<file path="src/rtl/bcd_pkg.sv">
// Shared types for the BCD stopwatch: digit type, decade limit and controller states.
package bcd_pkg;
  typedef logic [3:0] bcd_digit_t;

  localparam bcd_digit_t BCD_MAX = 4'd9;

  typedef enum logic [1:0] {
    IDLE  = 2'd0,
    RUN   = 2'd1,
    PAUSE = 2'd2,
    DONE  = 2'd3
  } sw_state_e;
endpackage

</file>
<file path="src/rtl/bcd_digit.sv">
// One decade counter; co is combinational so a whole chain ripples in a single edge.
module bcd_digit
  import bcd_pkg::*;
(
  input  logic       clk,
  input  logic       rst,
  input  logic       clr,
  input  logic       inc,
  output bcd_digit_t q,
  output logic       co
);
  assign co = inc & (q == BCD_MAX);

  always_ff @(posedge clk or posedge rst) begin
    if (rst)      q <= '0;
    else if (clr) q <= '0;
    else if (inc) q <= (q == BCD_MAX) ? '0 : q + 4'd1;
  end
endmodule

</file>
<file path="src/rtl/bcd_stopwatch_ctrl.sv">
// Stopwatch controller: start/stop/clear FSM, tick prescaler and an NDIG-digit BCD chain.
// Optional lap hold of the display value is enabled by defining LAP_HOLD_EN.
module bcd_stopwatch_ctrl
  import bcd_pkg::*;
#(
  parameter int NDIG     = 4,
  parameter int PRESCALE = 10,
  parameter int WRAP     = 1
) (
  input  logic              clk,
  input  logic              rst,
  input  logic              start,
  input  logic              stop,
  input  logic              clr,
  input  logic              lap,
  output logic [4*NDIG-1:0] count,
  output logic [4*NDIG-1:0] disp,
  output logic              running,
  output logic              done,
  output logic              ovf
);
  localparam int PW = (PRESCALE > 1) ? $clog2(PRESCALE) : 1;
  localparam logic [PW-1:0] PLAST = PW'(PRESCALE - 1);

  sw_state_e       state, nxt;
  logic [PW-1:0]   presc;
  logic [NDIG:0]   carry;
  logic [NDIG-1:0] dig9;
  logic            all9, tick, sat;

  // A stop on the tick edge wins: the tick is dropped and the prescaler holds.
  assign tick = (state == RUN) && !clr && !stop && (presc == PLAST);
  assign all9 = &dig9;
  assign sat  = (WRAP == 0) && all9;
  assign carry[0] = tick && !sat;

  genvar i;
  generate
    for (i = 0; i < NDIG; i++) begin : g_dig
      bcd_digit u_dig (
        .clk (clk),
        .rst (rst),
        .clr (clr),
        .inc (carry[i]),
        .q   (count[4*i +: 4]),
        .co  (carry[i+1])
      );
      assign dig9[i] = (count[4*i +: 4] == BCD_MAX);
    end
  endgenerate

  always_comb begin
    nxt = state;
    if (clr) nxt = IDLE;
    else begin
      case (state)
        IDLE:    if (!stop && start) nxt = RUN;
        RUN:     if (stop) nxt = PAUSE;
                 else if (tick && sat) nxt = DONE;
        PAUSE:   if (!stop && start) nxt = RUN;
        default: nxt = state;
      endcase
    end
  end

  always_ff @(posedge clk or posedge rst) begin
    if (rst) begin
      state <= IDLE;
      presc <= '0;
      ovf   <= 1'b0;
    end else begin
      state <= nxt;
      ovf   <= tick && all9;
      if (clr) presc <= '0;
      else if (state == RUN && !stop) presc <= (presc == PLAST) ? '0 : presc + PW'(1);
    end
  end

  assign running = (state == RUN);
  assign done    = (state == DONE);

`ifdef LAP_HOLD_EN
  logic              hold;
  logic [4*NDIG-1:0] lap_q;

  always_ff @(posedge clk or posedge rst) begin
    if (rst) begin
      hold  <= 1'b0;
      lap_q <= '0;
    end else if (clr) begin
      hold  <= 1'b0;
      lap_q <= '0;
    end else if (lap && (state == RUN || state == PAUSE)) begin
      hold <= !hold;
      if (!hold) lap_q <= count;
    end
  end

  assign disp = hold ? lap_q : count;
`else
  logic unused_lap;
  assign unused_lap = lap;
  assign disp = count;
`endif
endmodule

</file>
<file path="config.mk">
export PLATFORM = asap7
export DESIGN_NAME = bcd_stopwatch_ctrl
export DESIGN_NICKNAME = d
export VERILOG_FILES = /design/src/rtl/bcd_pkg.sv /design/src/rtl/bcd_digit.sv /design/src/rtl/bcd_stopwatch_ctrl.sv
export SDC_FILE = /design/constraint.sdc
export NUM_CORES = 1
export LEC_CHECK = 0
export BUFFER_PORTS_ARGS = -buffer_cell BUFx2_ASAP7_75t_R
export CAP_MARGIN = 20
export CELL_PAD_IN_SITES_DETAIL_PLACEMENT = 1
export CELL_PAD_IN_SITES_GLOBAL_PLACEMENT = 1
export CORE_UTILIZATION = 39
export CORNER = TC
export CTS_BUF_LIST = BUFx16f_ASAP7_75t_R
export CTS_CLUSTER_SIZE = 30
export DETAILED_ROUTE_END_ITERATION = 7
export PLACE_DENSITY = 0.8
export SKIP_CTS_REPAIR_TIMING = 1
export SLEW_MARGIN = 20
export SYNTH_ARGS = -nofsm -noshare
export SYNTH_HDL_FRONTEND = slang
export SYNTH_HIERARCHICAL = 1
export SYNTH_MINIMUM_KEEP_SIZE = 0
export SYNTH_SLANG_ARGS = --single-unit
</file>
<file path="constraint.sdc">
# times in ps, capacitances in fF
create_clock -name clk -period 640 [get_ports clk]
set_input_delay 128 -clock clk [delete_from_list [all_inputs] [get_ports clk]]
set_output_delay 128 -clock clk [all_outputs]
set_load 2 [all_outputs]
</file>
==> results of run 1 <==
## state kept, by name, indices dropped and copies added, names as in the netlist
signal	flops
g_dig.u_dig/q	16
ovf	1
presc	4
state	2
## power by group through the flow
stage	sequential (mW)	clock, mW	combinational (mW)
after floorplan	0.0245	0	0.00369
after global placement	0.0246	0	0.00538
after detailed placement	0.0246	0	0.00542
after CTS	0.0241	0.0492	0.00544
after global routing	0.0241	0.0506	0.00584
final	0.0241	0.0492	0.00541
## through the flow
| stage | worst slack [ps] | total power, mW | hold WS [ps] |
|---|---|---|---|
| 2_1_floorplan | 108 | 0.0282 | 78.0 |
| 3_5_place_dp | 59.8 | 0.0300 | 81.8 |
| 4_1_cts | 105 | 0.0788 | 82.0 |
| 3_3_place_gp | 63.7 | 0.0299 | 81.3 |
| 5_1_grt | 89.2 | 0.0806 | 83.3 |
| 6_report | 103 | 0.0787 | 82.1 |
## layer usage
layer / GRT usage / part of all wire
M6: 0 / 0
M2: 0.143 / 0.40
M3: 0.108 / 0.46
M7: 0 / 0
M4: 0.0164 / 0.086
M5: 0.0291 / 0.051
## cell type report
type | count | area [um2]
well taps | 54 | 1.57
repair buffers | 40 | 2.93
multi-input cells | 94 | 9.75
flip-flops and latches | 23 | 8.72
tie cells | 23 | 1.01
clock inverters | 1 | 0.0583
clock buffers | 3 | 0.962
fillers | 417 | 27.8
inverters | 43 | 2.27
## critical path, stage by stage
cell and delay [ps]:
BUFx2 18, INVx2 14, AND4x2 43, AND5x2 49, AND2x4 26, AND4x1 42, AND2x4 28, AND4x1 43
AND2x4 28, AND4x1 42, INVx1 15, OR4x1 38, AO21x1 23, AOI21x1 12
## worst paths after layout
check,from,endpoint,slack (ps),depth (start not counted)
max,stop,g_dig[3].u_dig/q[3],103,14
min,g_dig[0].u_dig/q[3],g_dig[0].u_dig/q[3],82,2
max reg2reg,state[0],g_dig[3].u_dig/q[3],134,13
min reg2reg,g_dig[0].u_dig/q[3],g_dig[0].u_dig/q[3],82,2
max in group asynchronous,rst,state[1],511,2
min in group asynchronous,rst,g_dig[0].u_dig/q[0],104,2
==> metrics.cfg, run 1 <==
[power_and_ir_drop]
p_switching_uw=20.4
vdd_ir_drop_max_mv=1.18
pwr-share-clk=0.625
seqPwrFrac=0.306
leakagePower_nw=24.4
combinationalPowerShare=0.069
power.density_nw_per_um2=2880
intPower_uw=58.2
netSwitchingFraction=0.260

[timing]
hold_viol_final=0
fmax_mhz=1860
worstMarginPinSlew_ps=70.1
maxSlewViolCount=0
finalWorstPathRequiredPeriod_ps=537
finalClockSkew_ps=2.00
finalCritPeriodShare=0.839
rsz0062_at_grt=false
maxSlewHeadroom=0.781
totalNegativeSetupSlack_ps=0
setup_violations=0

[drt]
vias=1612
drtIter0Drc=33
wl_m3_um=195
drt-m2-wl_um=172
wl_m4_um=37
routed_wl_um=428
routedWlPerCell_um=1.52
antenna_left=0
drc_errors=0
drt_first_pass_iters=3
via_per_inst=5.74

[finish]
design_area_um2=27.3
mostFrequentLayoutCells=39 x BUFx2, 29 x INVx1, 23 x DFFASRHQNx1, 23 x TIEHIx1, 14 x AO21x1
diodes=0
post-route-util=0.495
fin_cells=281
mostFrequentLayoutCell=BUFx2
nNetsFinal=234
syn_to_final_growth_pct=20.7
drive_gt1_frac=0.405

[setup_path]
required_ps=657
criticalPathCategory=input pin to register
arrival_ps=554
start_kind=input pin
end_kind=register
crit_fanout=6

[synthesis]
ys_warn_count=36
avgSynthCellArea_um2=0.122
syn_area_um2=22.6
syn_inst=185

[global_route]
track_usage=0.0602
grt_pass1_wl_um=696
grt_pass1_vias=1524
grt_max_degree=14
grt_overflow_total=0

[die]
ios=41
floorplan.die.height_um=9.61
initial_utilization=0.410
die_x_um=9.61
num_rows=27
die-area_um2=92.4
core_um2=55.1

[hold_path]
min_path_type=register to register

[clocking]
cts_made_buffers=3
cts_buffer_depth=2
cts.sinks=23
cts_root_buf=BUFx16f
path_clk_slew_ps=11
cts_tree=built
clk_latency_ps=37
htree_num_levels=1

[placement]
place_congestion=0.534
io_buffers=39
dp.final_hpwl_um=345
dp_cells=277
placed_area_um2=26.3

[run_status]
outcome=completed

[flow_run]
drv_cap=0

No activity file was read; power rests on OpenSTA's default activity.
==> inputs of run 2 (changes only) <==
--- a/config.mk
+++ b/config.mk
@@ -9,12 +9,12 @@
 export CAP_MARGIN = 20
 export CELL_PAD_IN_SITES_DETAIL_PLACEMENT = 1
 export CELL_PAD_IN_SITES_GLOBAL_PLACEMENT = 1
-export CORE_UTILIZATION = 39
+export CORE_UTILIZATION = 38
 export CORNER = TC
 export CTS_BUF_LIST = BUFx16f_ASAP7_75t_R
 export CTS_CLUSTER_SIZE = 30
 export DETAILED_ROUTE_END_ITERATION = 7
-export PLACE_DENSITY = 0.8
+export PLACE_DENSITY = 0.81
 export SKIP_CTS_REPAIR_TIMING = 1
 export SLEW_MARGIN = 20
 export SYNTH_ARGS = -nofsm -noshare
==> constraint.sdc (replaced) <==
# times in ps, capacitances in fF
create_clock -name clk -period 493 [get_ports clk]
set_input_delay 98.6 -clock clk [delete_from_list [all_inputs] [get_ports clk]]
set_output_delay 98.6 -clock clk [all_outputs]
set_load 2 [all_outputs]
==> run 2 against run 1 <==
Register-to-register slack got worse by 90 ps; worst hold slack lost 8.1 ps; non-clock buffer count is 10 higher; largest cell class unchanged; largest power group unchanged.
==> metrics.cfg, run 2 (synthesized netlist as in run 1, its figures left out) <==
[timing]
rsz0062_at_grt=false
worstMarginPinSlew_ps=70.4  ; +0.290 ps
finalCritPeriodShare=0.911
setup_violations=0  ; unchanged
finalClockSkew_ps=1.69  ; -0.308 ps
finalWorstPathRequiredPeriod_ps=449
maxSlewHeadroom=0.780  ; -0.000905
setup_ws_ps=43.8  ; -59.5 ps
totalNegativeSetupSlack_ps=0  ; unchanged
hold_viol_final=0  ; unchanged
fmax_mhz=2230
maxSlewViolCount=0  ; unchanged

[setup_path]
start_kind=register
path_buf_inv=2  ; -1
cp_top_family=simple AND/OR/NAND/NOR gates
crit_fanout=5  ; -1
criticalPathCategory=register to register
cpPeakStageDelay_ps=79  ; +30 ps
arrival_ps=468  ; -86 ps
required_ps=512  ; -145 ps
cpMaxStageDelayCell=DFFASRHQNx1
crit_chain=INVx3, AND4x2, AND5x2, AND2x4, AND4x1, AND2x4, AND4x1, AND2x4, AND4x1, INVx1, OR4x1, AO21x1, AOI21x1
end_kind=register

[placement]
io_buffers=39  ; unchanged
place_congestion=0.535  ; about the same
pre_cts_slack_ps=8.98  ; -50.9 ps
dp.final_hpwl_um=370  ; +7.1%

[die]
die_x_um=9.71  ; +1.0%
num_rows=28  ; +3.7%
core_um2=58.0  ; +5.2%
initial_utilization=0.390  ; -0.0202
floorplan.die.height_um=9.71  ; +1.0%
ios=41  ; unchanged
die-area_um2=94.3  ; +2.1%

[drt]
drt-m2-wl_um=166  ; -3.5%
drc_errors=0  ; unchanged
drt_first_pass_iters=3  ; unchanged
antenna_left=0  ; unchanged
drtIter0Drc=18  ; -45%
routed_wl_um=440  ; +2.8%
via_per_inst=5.61  ; -2.1%
wl_m3_um=221  ; +13%
wl_m4_um=25  ; -32%
vias=1645  ; +2.0%
routedWlPerCell_um=1.50  ; -1.4%

[power_and_ir_drop]
intPower_uw=75.7  ; +30%
leakagePower_nw=26.3  ; +7.9%
vdd_ir_drop_max_mv=1.39  ; +18%
p_switching_uw=25.8  ; +26%
combinationalPowerShare=0.071  ; +0.002
pwr-share-clk=0.621  ; -0.004
power.density_nw_per_um2=3600  ; +25%
seqPwrFrac=0.308  ; +0.002
netSwitchingFraction=0.254  ; -0.00606

[global_route]
grt_pass1_wl_um=743  ; +6.8%
track_usage=0.0601  ; -0.0000883
grt_pass1_vias=1625  ; +6.6%
grt_overflow_total=0  ; unchanged
grt_max_degree=14  ; unchanged

[finish]
mostFrequentLayoutCells=39 x BUFx2, 29 x INVx1, 23 x DFFASRHQNx1, 23 x TIEHIx1, 14 x AO21x1
largest_reg_flops=16  ; unchanged
fillers=425  ; +1.9%
reg_top3=g_dig.u_dig/q: 16 flops, presc: 4 flops, state: 2 flops
nNetsFinal=244  ; +4.3%
diodes=0  ; unchanged
drive_gt1_frac=0.430  ; +0.0251
mostFrequentLayoutCell=BUFx2
largest-register=g_dig.u_dig/q
syn_to_final_growth_pct=24.8

[clocking]
cts_buffer_depth=2  ; unchanged
cts_root_buf=BUFx16f
clk_latency_ps=36  ; about the same
cts.sinks=23  ; unchanged
cts_tree=built
path_clk_slew_ps=12  ; about the same
htree_num_levels=1  ; unchanged
cts_made_buffers=3  ; unchanged

[flow_run]
drv_cap=0  ; unchanged

[hold_path]
min_path_type=input pin to asynchronous set/reset pin

[run_status]
outcome=completed

-- run 2: changes by cell type in the layout (fill, tap and decap cells not counted) --
cell / previous run / this run
BUFx3: 1 / 11
-- run 2: layout make-up --
class                   count  area (um2)  area share
repair buffers             50        3.81       0.135
flip-flops and latches     23        8.72       0.309
clock inverters             1      0.0583     0.00207
tie cells                  23        1.01      0.0357
clock buffers               3       0.962      0.0341
multi-input cells          94        9.75       0.346
inverters                  43        2.27      0.0806
well taps                  56        1.63      0.0579
-- run 2: layer usage --
layer / global-route usage / share of wire
M3: 0.121 / 0.50
M4: 0.0114 / 0.057
M7: 0 / 0
M6: 0 / 0
M5: 0.0303 / 0.061
M2: 0.130 / 0.38
-- run 2: worst paths after layout --
kind,start,to,slack (ps),depth (start not counted)
worst max-delay path,state[0],g_dig[3].u_dig/q[3],44,13
min in group clk,g_dig[1].u_dig/q[3],g_dig[1].u_dig/q[3],82,2
worst min-delay path,rst,g_dig[2].u_dig/q[1],74,2
max in group asynchronous,rst,state[1],394,2
worst max register to register,state[0],g_dig[3].u_dig/q[3],44,13
worst min register to register,g_dig[1].u_dig/q[3],g_dig[1].u_dig/q[3],82,2
-- run 2: power by group through the flow --
stage	Clock, mW	Combinational (mW)	Sequential, mW
global placement	0	0.00711	0.0319
detailed placement	0	0.00718	0.0319
finish	0.0630	0.00717	0.0313
global route	0.0651	0.00774	0.0313
floorplan	0	0.00479	0.0318
CTS	0.0635	0.00719	0.0313
-- run 2: worst reg2reg max path: stages (launching register included) --
cell and delay [ps]:
DFFASRHQNx1 79, INVx3 17, AND4x2 39, AND5x2 44
AND2x4 22, AND4x1 34, AND2x4 22, AND4x1 33
AND2x4 22, AND4x1 32, INVx1 13, OR4x1 38
AO21x1 23, AOI21x1 13
-- run 2: through the flow --
step / instance area [um2] / hold slack (ps) / cells / power (mW) / util
after floorplan: 23.4 / 78.0 / 203 / 0.0366 / -
after global placement: 27.2 / 81.2 / 289 / 0.0390 / 0.469
after detailed placement: 27.2 / 82.6 / 289 / 0.0391 / 0.469
after CTS: 28.2 / 75.5 / 293 / 0.102 / 0.487
after global routing: 28.2 / 76.2 / 293 / 0.104 / 0.487
final: 28.2 / 74.0 / 293 / 0.101 / 0.487
==> inputs of run 3 (changes only) <==
--- a/config.mk
+++ b/config.mk
@@ -12,8 +12,9 @@
 export CORE_UTILIZATION = 38
 export CORNER = TC
 export CTS_BUF_LIST = BUFx16f_ASAP7_75t_R
-export CTS_CLUSTER_SIZE = 30
+export CTS_CLUSTER_SIZE = 14
 export DETAILED_ROUTE_END_ITERATION = 7
+export MAX_ROUTING_LAYER = M5
 export PLACE_DENSITY = 0.81
 export SKIP_CTS_REPAIR_TIMING = 1
 export SLEW_MARGIN = 20
==> run 3 against run 2 <==
Total power is 0.83% lower; count of clock-buffer cells in the layout stayed put; first-iteration DRC count is 39% higher; maximum frequency is 0.51% lower; largest cell class unchanged; largest power group unchanged.
==> metrics.cfg, run 3 (synthesized netlist as in run 1, its figures left out) <==
[die]
floorplan.die.height_um=9.71  ; unchanged
num_rows=28  ; unchanged
initial_utilization=0.390  ; unchanged
die_x_um=9.71  ; unchanged
core_um2=58.0  ; unchanged
ios=41  ; unchanged
die-area_um2=94.3  ; unchanged

[finish]
fin_cells=293  ; unchanged
mostFrequentLayoutCell=BUFx2
syn_to_final_growth_pct=24.8  ; about the same
seqCellArea_um2=8.72  ; unchanged
drive_gt1_frac=0.426  ; -0.00422
fillers=435  ; +2.4%
nNetsFinal=244  ; unchanged
reg_top3=g_dig.u_dig/q: 16 flops, presc: 4 flops, state: 2 flops
mostFrequentLayoutCells=39 x BUFx2, 30 x INVx1, 23 x DFFASRHQNx1, 23 x TIEHIx1, 14 x AO21x1
largest-register=g_dig.u_dig/q
post-route-util=0.486  ; about the same
diodes=0  ; unchanged
largest_reg_flops=16  ; unchanged
multi_input_area_um2=9.75  ; unchanged

[placement]
dp.final_hpwl_um=368  ; -0.60%
io_buffers=39  ; unchanged
dp_cells=289  ; unchanged
place_congestion=0.564  ; +5.4%

[drt]
drt_first_pass_iters=3  ; unchanged
vias=1634  ; -0.67%
drt-m2-wl_um=170  ; +2.4%
via_per_inst=5.58  ; -0.67%
drtIter0Drc=25  ; +7
wl_m3_um=228  ; +3.2%
routed_wl_um=448  ; +1.8%
drc_errors=0  ; unchanged
antenna_left=0  ; unchanged
routedWlPerCell_um=1.53  ; +1.8%
top_layer=M5
wl_m4_um=20  ; -20%

[timing]
hold_slack_ps=74.7  ; +0.694 ps
finalClockSkew_ps=2.39  ; +0.703 ps
fmax_mhz=2210  ; -0.51%
maxSlewHeadroom=0.772  ; -0.00807
hold_viol_final=0  ; unchanged
finalCritPeriodShare=0.916  ; +0.00465
totalNegativeSetupSlack_ps=0  ; unchanged
worstMarginPinSlew_ps=72.9  ; +2.58 ps
setup_violations=0  ; unchanged
rsz0062_at_grt=false
maxSlewViolCount=0  ; unchanged
finalWorstPathRequiredPeriod_ps=452  ; +2.29 ps

[power_and_ir_drop]
power.density_nw_per_um2=3570  ; -0.78%
intPower_uw=75.5  ; -0.20%
seqPwrFrac=0.311  ; +0.003
power_uw=101  ; -0.83%
p_switching_uw=25.1  ; -2.7%
pwr-share-clk=0.618  ; -0.003
combinationalPowerShare=0.071  ; about the same
netSwitchingFraction=0.249  ; -0.00477
vdd_ir_drop_max_mv=1.47  ; +5.6%
leakagePower_nw=26.3  ; about the same

[global_route]
grt_overflow_total=0  ; unchanged
grt_max_degree=13  ; -1
grt_pass1_wl_um=767  ; +3.2%
grt_pass1_vias=1689  ; +3.9%
track_usage=0.0800  ; +0.0199

[clocking]
cts.sinks=23  ; unchanged
cts_buffer_depth=2  ; unchanged
htree_num_levels=1  ; unchanged
path_clk_slew_ps=11  ; about the same
cts_root_buf=BUFx16f
clk_latency_ps=37  ; about the same
cts_made_buffers=3  ; unchanged
cts_tree=built

[setup_path]
arrival_ps=470  ; +3 ps
required_ps=512  ; about the same
cpMaxStageDelayCell=DFFASRHQNx1
cp_top_family=simple AND/OR/NAND/NOR gates
crit_fanout=5  ; unchanged
cp.depth=13  ; unchanged
r2r_slack_ps=41  ; -2 ps
criticalPathCategory=register to register
crit_chain=INVx3, AND4x2, AND5x2, AND2x4, AND4x1, AND2x4, AND4x1, AND2x4, AND4x1, BUFx3, AND2x4, AO21x1, AND3x2
cpPeakStageDelay_ps=80  ; about the same
start_kind=register
endpoint=g_dig[3].u_dig/q[2]
cp-startpoint=state[0]
worst_path_most_repeated_cell=AND2x4
rr_worst_depth=13  ; unchanged
end_kind=register
r2r_end=g_dig[3].u_dig/q[2]
path_buf_inv=2  ; unchanged
r2r-start=state[0]

[flow_run]
drv_cap=0  ; unchanged

[hold_path]
min_path_type=input pin to asynchronous set/reset pin

[run_status]
outcome=completed

run 3: cell types whose count changed in the layout (fill, tap and decap cells not counted):
cell   change
INVx1      +1
INVx2      -1
run 3: power groups by stage:
stage	Clock, mW	Combinational [mW]	Sequential [mW]
after floorplan	0	0.00479	0.0318
after global placement	0	0.00710	0.0319
after detailed placement	0	0.00717	0.0319
after CTS	0.0629	0.00718	0.0313
after global routing	0.0640	0.00780	0.0313
final	0.0622	0.00713	0.0313
run 3: per-layer routing:
metal,vias up,track usage
M5,0,0.0339
M4,32,0.00886
M7,-,-
M2,882,0.131
M1,653,-
M6,0,-
M3,67,0.126
run 3: worst min-delay path by stage:
| stage | to | from | depth (start not counted) | slack (ps) |
|---|---|---|---|---|
| 2_1_floorplan | presc[3] | presc[2] | 2 | 78 |
| 3_3_place_gp | g_dig[0].u_dig/q[3] | g_dig[0].u_dig/q[3] | 2 | 81 |
| 3_5_place_dp | g_dig[0].u_dig/q[3] | g_dig[0].u_dig/q[3] | 2 | 82 |
| 4_1_cts | g_dig[2].u_dig/q[0] | rst | 2 | 75 |
| 5_1_grt | g_dig[1].u_dig/q[0] | rst | 2 | 76 |
| 6_report | g_dig[1].u_dig/q[1] | rst | 2 | 75 |
run 3: metrics by stage:
step | worst slack [ps] | instance area (um2)
6_report | 41.5 | 28.2
2_1_floorplan | 0.902 | 23.4
3_5_place_dp | 8.38 | 27.2
3_3_place_gp | 10.9 | 27.2
5_1_grt | 27.2 | 28.2
4_1_cts | 40.3 | 28.2
run 3: layout make-up:
cell class,count,share of cell area
flip-flops and latches,23,0.309
clock buffers,3,0.0341
well taps,56,0.0579
multi-input cells,94,0.346
repair buffers,50,0.135
clock inverters,1,0.00155
inverters,43,0.0807
tie cells,23,0.0357
